[src/rtl/mul_sequencer.sv]
`default_nettype none
// ============================================================================
//  Module      : mul_sequencer
//  Description : Issue-side sequencer for RV32M MUL/MULH/MULHSU/MULHU.
//                Takes one request at a time and turns signed operands into
//                magnitudes for an unsigned multiplier core. It runs the core
//                until its result is valid, or until TIMEOUT cycles pass. It
//                then applies the sign fix-up and returns the selected
//                32-bit word on a valid/ready response port.
//  Optional    : `define MUL_RESULT_CACHE_EN adds a one-entry result cache
//                that answers a repeated request without running the core.
//  Ports       :
//    clock, reset_n                 clock / asynchronous active-low reset
//    req_valid/ready/op/rs1/rs2/tag request channel (op 00 MUL, 01 MULH,
//                                   10 MULHSU, 11 MULHU)
//    mul_a, mul_b, mul_enable       operand magnitudes and run enable to core
//    mul_lower, mul_higher, mul_valid  unsigned 64-bit product from core
//    rsp_valid/ready/data/tag/error response channel (error = timeout abort)
//  Revision    : 1.0  initial release
// ============================================================================
module mul_sequencer #(
  parameter int TIMEOUT = 64,
  parameter int TAG_W   = 5
) (
  input  logic             clock,
  input  logic             reset_n,
  input  logic             req_valid,
  output logic             req_ready,
  input  logic [1:0]       req_op,
  input  logic [31:0]      req_rs1,
  input  logic [31:0]      req_rs2,
  input  logic [TAG_W-1:0] req_tag,
  output logic [31:0]      mul_a,
  output logic [31:0]      mul_b,
  output logic             mul_enable,
  input  logic [31:0]      mul_lower,
  input  logic [31:0]      mul_higher,
  input  logic             mul_valid,
  output logic             rsp_valid,
  input  logic             rsp_ready,
  output logic [31:0]      rsp_data,
  output logic [TAG_W-1:0] rsp_tag,
  output logic             rsp_error
);

  localparam logic [1:0]       OP_MUL    = 2'b00;
  localparam logic [1:0]       OP_MULH   = 2'b01;
  localparam logic [1:0]       OP_MULHSU = 2'b10;
  localparam int               CNT_W     = $clog2(TIMEOUT + 1);
  localparam logic [CNT_W-1:0] CNT_LAST  = CNT_W'(TIMEOUT - 1);

  typedef enum logic [1:0] {
    S_IDLE  = 2'd0,
    S_WAIT  = 2'd1,
    S_FIXUP = 2'd2,
    S_RESP  = 2'd3
  } state_t;

  state_t           state_q, state_d;
  logic [CNT_W-1:0] cnt_q, cnt_d;
  logic [1:0]       op_q, op_d;
  logic             neg_q, neg_d;
  logic [63:0]      prod_q, prod_d;
  logic [31:0]      mul_a_q, mul_a_d;
  logic [31:0]      mul_b_q, mul_b_d;
  logic [31:0]      rsp_data_q, rsp_data_d;
  logic [TAG_W-1:0] rsp_tag_q, rsp_tag_d;
  logic             rsp_error_q, rsp_error_d;

  logic        w_accept;
  logic        w_sa, w_sb, w_neg_a, w_neg_b;
  logic [31:0] w_mag_a, w_mag_b;
  logic [63:0] w_prod_fix;
  logic [31:0] w_word;
  logic        w_hit;
  logic [31:0] w_hit_word;

  // Holding off while mul_valid is still high lets the core clear its
  // internal index and valid before it is enabled again.
  assign req_ready  = (state_q == S_IDLE) & ~mul_valid;
  assign w_accept   = req_valid & req_ready;
  assign mul_enable = (state_q == S_WAIT);
  assign rsp_valid  = (state_q == S_RESP);

  assign mul_a      = mul_a_q;
  assign mul_b      = mul_b_q;
  assign rsp_data   = rsp_data_q;
  assign rsp_tag    = rsp_tag_q;
  assign rsp_error  = rsp_error_q;

  // Operand sign handling; negating 0x80000000 wraps back to 0x80000000,
  // which is exactly its magnitude as an unsigned 32-bit number.
  assign w_sa    = (req_op == OP_MULH) | (req_op == OP_MULHSU);
  assign w_sb    = (req_op == OP_MULH);
  assign w_neg_a = w_sa & req_rs1[31];
  assign w_neg_b = w_sb & req_rs2[31];
  assign w_mag_a = w_neg_a ? (~req_rs1 + 32'd1) : req_rs1;
  assign w_mag_b = w_neg_b ? (~req_rs2 + 32'd1) : req_rs2;

  assign w_prod_fix = neg_q ? (~prod_q + 64'd1) : prod_q;
  assign w_word     = (op_q == OP_MUL) ? w_prod_fix[31:0] : w_prod_fix[63:32];

`ifdef MUL_RESULT_CACHE_EN
  logic [31:0] rs1_q, rs2_q;
  logic [1:0]  sasb_q;
  logic [31:0] cache_rs1_q, cache_rs2_q;
  logic [1:0]  cache_sasb_q;
  logic [63:0] cache_prod_q;
  logic        cache_valid_q;
  logic        w_timeout;

  assign w_timeout = (state_q == S_WAIT) & ~mul_valid & (cnt_q == CNT_LAST);

  always_ff @(posedge clock or negedge reset_n) begin
    if (!reset_n) begin
      rs1_q         <= '0;
      rs2_q         <= '0;
      sasb_q        <= '0;
      cache_rs1_q   <= '0;
      cache_rs2_q   <= '0;
      cache_sasb_q  <= '0;
      cache_prod_q  <= '0;
      cache_valid_q <= 1'b0;
    end else begin
      if (w_accept) begin
        rs1_q  <= req_rs1;
        rs2_q  <= req_rs2;
        sasb_q <= {w_sa, w_sb};
      end
      if (state_q == S_FIXUP) begin
        cache_rs1_q   <= rs1_q;
        cache_rs2_q   <= rs2_q;
        cache_sasb_q  <= sasb_q;
        cache_prod_q  <= w_prod_fix;
        cache_valid_q <= 1'b1;
      end else if (w_timeout) begin
        cache_valid_q <= 1'b0;
      end
    end
  end

  // The low word of the product does not depend on operand signedness,
  // so MUL hits regardless of which signedness filled the entry.
  assign w_hit = cache_valid_q & (req_rs1 == cache_rs1_q) & (req_rs2 == cache_rs2_q)
               & ((req_op == OP_MUL) | ({w_sa, w_sb} == cache_sasb_q));
  assign w_hit_word = (req_op == OP_MUL) ? cache_prod_q[31:0] : cache_prod_q[63:32];
`else
  assign w_hit      = 1'b0;
  assign w_hit_word = 32'd0;
`endif

  always_comb begin
    state_d     = state_q;
    cnt_d       = cnt_q;
    op_d        = op_q;
    neg_d       = neg_q;
    prod_d      = prod_q;
    mul_a_d     = mul_a_q;
    mul_b_d     = mul_b_q;
    rsp_data_d  = rsp_data_q;
    rsp_tag_d   = rsp_tag_q;
    rsp_error_d = rsp_error_q;
    case (state_q)
      S_IDLE: begin
        if (w_accept) begin
          op_d        = req_op;
          rsp_tag_d   = req_tag;
          mul_a_d     = w_mag_a;
          mul_b_d     = w_mag_b;
          neg_d       = w_neg_a ^ w_neg_b;
          cnt_d       = '0;
          rsp_error_d = 1'b0;
          if (w_hit) begin
            rsp_data_d = w_hit_word;
            state_d    = S_RESP;
          end else begin
            state_d    = S_WAIT;
          end
        end
      end
      S_WAIT: begin
        if (mul_valid) begin
          prod_d  = {mul_higher, mul_lower};
          state_d = S_FIXUP;
        end else if (cnt_q == CNT_LAST) begin
          rsp_error_d = 1'b1;
          rsp_data_d  = '0;
          state_d     = S_RESP;
        end else begin
          cnt_d = cnt_q + CNT_W'(1);
        end
      end
      S_FIXUP: begin
        rsp_data_d = w_word;
        state_d    = S_RESP;
      end
      S_RESP: begin
        if (rsp_ready) begin
          state_d = S_IDLE;
        end
      end
      default: state_d = S_IDLE;
    endcase
  end

  always_ff @(posedge clock or negedge reset_n) begin
    if (!reset_n) begin
      state_q     <= S_IDLE;
      cnt_q       <= '0;
      op_q        <= '0;
      neg_q       <= 1'b0;
      prod_q      <= '0;
      mul_a_q     <= '0;
      mul_b_q     <= '0;
      rsp_data_q  <= '0;
      rsp_tag_q   <= '0;
      rsp_error_q <= 1'b0;
    end else begin
      state_q     <= state_d;
      cnt_q       <= cnt_d;
      op_q        <= op_d;
      neg_q       <= neg_d;
      prod_q      <= prod_d;
      mul_a_q     <= mul_a_d;
      mul_b_q     <= mul_b_d;
      rsp_data_q  <= rsp_data_d;
      rsp_tag_q   <= rsp_tag_d;
      rsp_error_q <= rsp_error_d;
    end
  end

endmodule
`default_nettype wire

[config.mk]
export PLATFORM = asap7
export DESIGN_NAME = mul_sequencer
export DESIGN_NICKNAME = d
export VERILOG_FILES = /design/src/rtl/mul_sequencer.sv
export SDC_FILE = /design/constraint.sdc
export NUM_CORES = 1
export LEC_CHECK = 0
export ABC_CLOCK_PERIOD_IN_PS = 270
export CORE_MARGIN = 0.75
export CORE_UTILIZATION = 59
export CORNER = BC
export CTS_BUF_LIST = BUFx4_ASAP7_75t_R
export DETAILED_ROUTE_END_ITERATION = 7
export DONT_BUFFER_PORTS = 1
export PLACE_DENSITY = 0.87
export SYNTH_ARGS = -nofsm -noshare
export SYNTH_HDL_FRONTEND = slang
export SYNTH_SLANG_ARGS = --single-unit
[constraint.sdc]
# times in ps, capacitances in fF
create_clock -name clock -period 270 [get_ports clock]
set_clock_uncertainty 15 [all_clocks]
set_input_delay 54 -clock clock [delete_from_list [all_inputs] [get_ports clock]]
set_output_delay 54 -clock clock [all_outputs]
set_load 1 [all_outputs]
==> results of run 1 <==
timing repair:
action                                  CTS  global route
endpoints found under the setup margin    1             1
cloned                                    0             0
endpoints found under the hold margin   317            50
setup buffers                             2             2
hold buffers                            226            15
cell families (layout without fill, tap and decap cells):
group / after synthesis / after routing
xor+xnor: 99 / 99
buf+inv: 194 / 477
simple gates: 319 / 319
other cells: 1 / 178
compound gates: 364 / 364
flops: 178 / 178
power breakdown:
part | switching (W) | internal, W | leakage (nW)
registers | 0.000335 | 0.00171 | 20.7
logic | 0.00160 | 0.00194 | 79.7
clock network | 0.000385 | 0.000187 | 2.27
metal layers:
metal | track usage (%) | wire length [um] | up-vias
M1 | - | - | 4763
M2 | 30.8 | 1120 | 7036
M3 | 32.1 | 2110 | 1302
M4 | 6.75 | 681 | 212
M5 | 4.36 | 189 | 4
M6 | 0 | 1 | 0
M7 | 0 | 0 | -
path summary, 6_finish.rpt:
path | from | end
min in group asynchronous | reset_n | prod_q[1]
hold / removal | mul_higher[23] | prod_q[55]
setup reg to reg | prod_q[12] | rsp_data[15]
setup / recovery | prod_q[12] | rsp_data[15]
max in group asynchronous | reset_n | mul_a[3]
hold reg to reg | mul_a[31] | mul_a[31]
per-stage QoR:
| stage | hold WS, ps | cell area, um^2 | power [W] | utilization [%] |
|---|---|---|---|---|
| floorplan | 21.9 | 170 | 0.00468 | - |
| global placement | 23.2 | 176 | 0.00515 | 64.6 |
| detailed placement | 23.8 | 176 | 0.00521 | 64.6 |
| CTS | 0.134 | 196 | 0.00608 | 71.9 |
| global route | 0.0537 | 198 | 0.00632 | 72.5 |
| finish | 2.67 | 198 | 0.00615 | 72.5 |
layout by cell type, fill, tap and decap left out, types with 3 or more instances in the layout:
cell,instances
BUFx6f,15
AOI211x1,7
AO31x2,3
AO222x2,17
DFFASRHQNx1,178
OAI21x1,25
NOR2x1,74
AND4x1,43
INVx5,5
OR2x2,17
OR3x1,30
BUFx3,70
TIEHIx1,178
NAND3x1,3
OR5x1,10
BUFx2,240
OA21x2,79
XNOR2x2,23
OA211x2,4
OA31x2,6
AND5x1,21
INVx1,118
INVx2,3
NAND2x1,21
AND2x2,31
XOR2x2,76
AO32x1,14
OR4x1,17
INVx4,4
BUFx4,17
AO21x1,191
AOI21x1,15
AND3x1,47
NOR3x1,3
registers in the layout (all words and copies together) (netlist names):
signal     cells
rsp_tag        5
neg_q          1
rsp_error      1
mul_a         32
state_q        2
cnt_q          7
prod_q        64
op_q           2
rsp_data      32
mul_b         32
area by class of cell:
cell class                      count  area (um^2)
Clock inverter                     15         1.53
Sequential cell                   178         67.5
Multi-Input combinational cell    782         84.4
Fill cell                        1218         75.0
Inverter                          118         5.16
Clock buffer                       17         1.74
Tie cell                          178         7.79
Tap cell                          122         3.56
Timing Repair Buffer              327         26.3
worst register-to-register path, delay by kind of cell (launching register included):
| kind | cells | stage delay [ps] |
|---|---|---|
| simple gates | 3 | 123 |
| flops | 1 | 45 |
| compound gates | 2 | 40 |
| xor+xnor | 1 | 26 |
==> flow_summary.toml, run 1 <==
[cells_and_area]
nets = 1742
diodes = 0
area_growth_pct = 21.8
instances_no_fill = 1737
drive_gt1_share_pct = 38.3

[logic_synthesis]
synthSimpleGateAreaFrac_pct = 18.5
syn_avg_cell_area_um2 = 0.141
ys_seq_area_share_pct = 41.5
synth_top_area_share_pct = 41.5
synth_area_um2 = 163
synthXorXnorAreaFrac_pct = 9.77
synth_most_common_cell = "AO21x1"
yosysWarningCount = 1
ys_ff_latch = 178
yosysUniqueCellTypes = 32
async_flop_share_pct = 100
synthAdderAreaFrac_pct = 0
synth_cells = 1155
synth_comb_area_leader = "compound AO/OA/AOI/OAI gates"
synth_top_cell_by_area = "DFFASRHQNx1"
synthTopCellsByCount = "191 x AO21x1, 178 x DFFASRHQNx1, 118 x INVx1"
synth.area.top_cells = "DFFASRHQNx1 42%, AO21x1 10%, XOR2x2 7.5%"
synth-compound-area-share_pct = 23.5
ys.flop_type = "DFFASRHQNx1"

[clock_network]
clock_latency_ps = 59
clkSlewWorstSetupHoldPaths_ps = 23
htreeDepth = 4
cts-root-buf = "BUFx4"
cts.path.max_buffers = 2
cts_sinks = 178
cts_tree = "done"
cts_inserted_buffers = 17

[global_routing]
grt_overflow_total = 0
grt_max_degree = 179
grt_pass1_wl_mm = 6.26
grtUsageTotal_pct = 15.1
grt_pass1_vias = 12300

[critical_path]
reg2regPathDepth = 6
crit_required_ps = 300
worst_setup_path_start_kind = "flop"
critPathSlowestCell = "DFFASRHQNx1"
critPathArrivalTime_ps = 291
crit_family = "simple AND/OR/NAND/NOR gates"
critical_path_depth = 6
crit_path_end_kind = "flop"
path_buf_inv = 0
path_class = "flop to flop"
crit_fanout = 9
r2r_setup_slack_ps = 9
path_cells = "AND5x1, AND3x1, AND4x1, AO21x1, XOR2x2, AO222x2"
cpPeakStageDelay_ps = 45

[floorplan]
rows = 61
pin_count = 245
die_h_um = 18.1
core_um2 = 273
die_width_um = 18.1
dieArea_um2 = 328
initial_core_util_pct = 59.5

[placed_design]
place.gp.congestion = 0.624
dpl_worst_slack_ps = -0.988
dpl.hpwl_mm = 2.82
dp_cells = 1459
port_buffers = 0

[hold_path]
hp-class = "input port to flop"
hold_depth = 3

[route]
vias_per_cell = 7.67
drt-wirelength-per-cell_um = 2.36
drc = 0
drt_iter0_drc = 464
ant_nets = 0
routed_wl_mm = 4.11
dr.pass1.iters = 6
vias = 13300

[timing]
hold_viol = 0
max_freq_mhz = 3830
max_slew_margin_pct = 44.1
rsz0062_at_grt = "no"
tns_ps = 0
worst_slack_ps = 8.85
slew_viol_final = 0
layout_min_cycle_time_ps = 261
setup_violations = 0
finalCritPeriodShare_pct = 96.7
worst_pin_slew_ps = 179

[pwr]
vdd_ir_drop_max_mv = 19.0
power_leakage_nw = 103
p_per_area_mw_per_mm2 = 31100

[outcome]
outcome = "completed"

[flow_run]
cap_violations = 0
(Power assumes the default switching activity.)
==> inputs of run 2 (changes only) <==
HOLD_SLACK_MARGIN = 3.0   (was unset)
==> run 2 against run 1 <==
- utilization grew 1.8 points
- die area unchanged
- critical path depth is the same
- worst setup slack got worse by 4.9 ps
- flip-flop and latch count unchanged
==> flow_summary.toml, run 2 (synthesis results as in run 1) <==
[global_routing]
grt_max_degree = 179
grt_pass1_vias = 12800
grt_pass1_wl_mm = 6.53
grtUsageTotal_pct = 15.7
grt_overflow_total = 0

[critical_path]
crit_family = "simple AND/OR/NAND/NOR gates"
crit_fanout = 9
reg2reg_from = "prod_q[12]"
crit_path_end_kind = "flop"
crit_required_ps = 300
r2r-end = "rsp_data[23]"
path_cells = "AND5x1, AND3x1, AND3x1, AO21x1, XOR2x2, AO222x2"
startpoint = "prod_q[12]"
reg2regPathDepth = 6
critPathSlowestCell = "DFFASRHQNx1"
path_buf_inv = 0
worst_setup_path_start_kind = "flop"
path_class = "flop to flop"
timing.critical_path.mode_cell = "AND3x1"
critPathArrivalTime_ps = 296
r2r_setup_slack_ps = 4
cpPeakStageDelay_ps = 45

[pwr]
power_switching_share_pct = 37.9
p_comb_share_pct = 57.7
switchingPower_w = 0.00235
pwr-share-clk_pct = 9.2
power_leakage_nw = 106
seq_power_share_pct = 33.0
internal_power_w = 0.00386
vdd_ir_drop_max_mv = 16.2
p_per_area_mw_per_mm2 = 30600

[cells_and_area]
largest_reg_flops = 64
final_common_cell = "BUFx2"
instances_no_fill = 1801
final_cell_mix = "303 x BUFx2, 191 x AO21x1, 178 x DFFASRHQNx1, 178 x TIEHIx1, 118 x INVx1"
area_growth_pct = 24.8
diodes = 0
nets = 1806
top_register = "prod_q"
fillers = 1189
drive_gt1_share_pct = 40.6

[hold_path]
hp-class = "input port to flop"
hold_end = "prod_q[21]"
hold_depth = 3
hold_start = "mul_lower[21]"

[timing]
rsz0062_at_grt = "no"
tns_ps = 0
max_freq_mhz = 3760
slew_viol_final = 0
max_slew_margin_pct = 44.9
finalCritPeriodShare_pct = 98.6
layout_min_cycle_time_ps = 266
hold_viol = 0
worst_pin_slew_ps = 176
setup_violations = 0

[floorplan]
core_um2 = 273
pin_count = 245
die_width_um = 18.1
dieArea_um2 = 328
die_h_um = 18.1
rows = 61
initial_core_util_pct = 59.5

[placed_design]
dp_cells = 1459
place.gp.congestion = 0.624
port_buffers = 0
dpl.hpwl_mm = 2.82

[clock_network]
cts_tree = "done"
cts-root-buf = "BUFx4"
cts.path.max_buffers = 2
clock_latency_ps = 59
cts_sinks = 178
cts_inserted_buffers = 17
htreeDepth = 4
clkSlewWorstSetupHoldPaths_ps = 23

[route]
dr.pass1.iters = 4
drt-wirelength-per-cell_um = 2.41
drt_iter0_drc = 405
drc = 0
wl_m4_um = 760
wl_m3_mm = 2.24
wirelength_m2_mm = 1.14
ant_nets = 0
vias_per_cell = 7.75
vias = 14000
routed_wl_mm = 4.35

[flow_run]
cap_violations = 0

[outcome]
outcome = "completed"
==> run 2: timing repair <==
item / in CTS / in global routing
hold buffers: 287 / 17
endpoints found under the hold margin: 319 / 62
setup buffers: 2 / 2
endpoints found under the setup margin: 1 / 1
==> run 2: cell type report <==
class | count | area, um^2 | area share [%]
Clock inverter | 15 | 1.53 | 0.754
Tap cell | 122 | 3.56 | 1.75
Inverter | 118 | 5.16 | 2.54
Sequential cell | 178 | 67.5 | 33.3
Clock buffer | 17 | 1.74 | 0.855
Timing Repair Buffer | 391 | 31.2 | 15.4
Multi-Input combinational cell | 782 | 84.4 | 41.6
Tie cell | 178 | 7.79 | 3.84
==> run 2: through the flow <==
stage / util [%] / hold slack [ps] / setup WS [ps] / total power [W] / instance area (um^2)
global route: 74.3 / 3.14 / 3.88 / 0.00637 / 203
detailed placement: 64.6 / 23.8 / -0.988 / 0.00521 / 176
floorplan: - / 21.9 / -1.24 / 0.00468 / 170
finish: 74.3 / 5.91 / 3.91 / 0.00621 / 203
CTS: 73.6 / 3.07 / 1.46 / 0.00611 / 201
global placement: 64.6 / 23.2 / 1.08 / 0.00515 / 176
==> run 2: metal layers <==
metal	vias up	track usage, %
M2	7265	32.2
M6	0	0
M4	252	6.66
M3	1552	33.7
M5	4	4.41
M7	-	0
M1	4891	-
==> run 2: power groups by stage <==
stage               Sequential [W]  Combinational (W)  Clock [W]
floorplan                  0.00209            0.00259          0
global placement           0.00207            0.00309          0
detailed placement         0.00208            0.00313          0
CTS                        0.00204            0.00350   0.000572
global route               0.00208            0.00370   0.000599
finish                     0.00205            0.00359   0.000574
==> run 2: how the worst max path moves through the flow <==
stage / cells after the start / to / slack (ps)
after floorplan: 8 / mul_b[30] / -1
after global placement: 7 / mul_a[29] / 1
after detailed placement: 7 / mul_a[29] / -1
after CTS: 2 / req_ready / 1
after global routing: 6 / rsp_data[23] / 4
final: 6 / rsp_data[23] / 4
==> run 2: worst reg2reg max path, stage by stage, from the launching register on <==
cell	delay (ps)
DFFASRHQNx1	45
AND5x1	42
AND3x1	44
AND3x1	41
AO21x1	21
XOR2x2	27
AO222x2	19
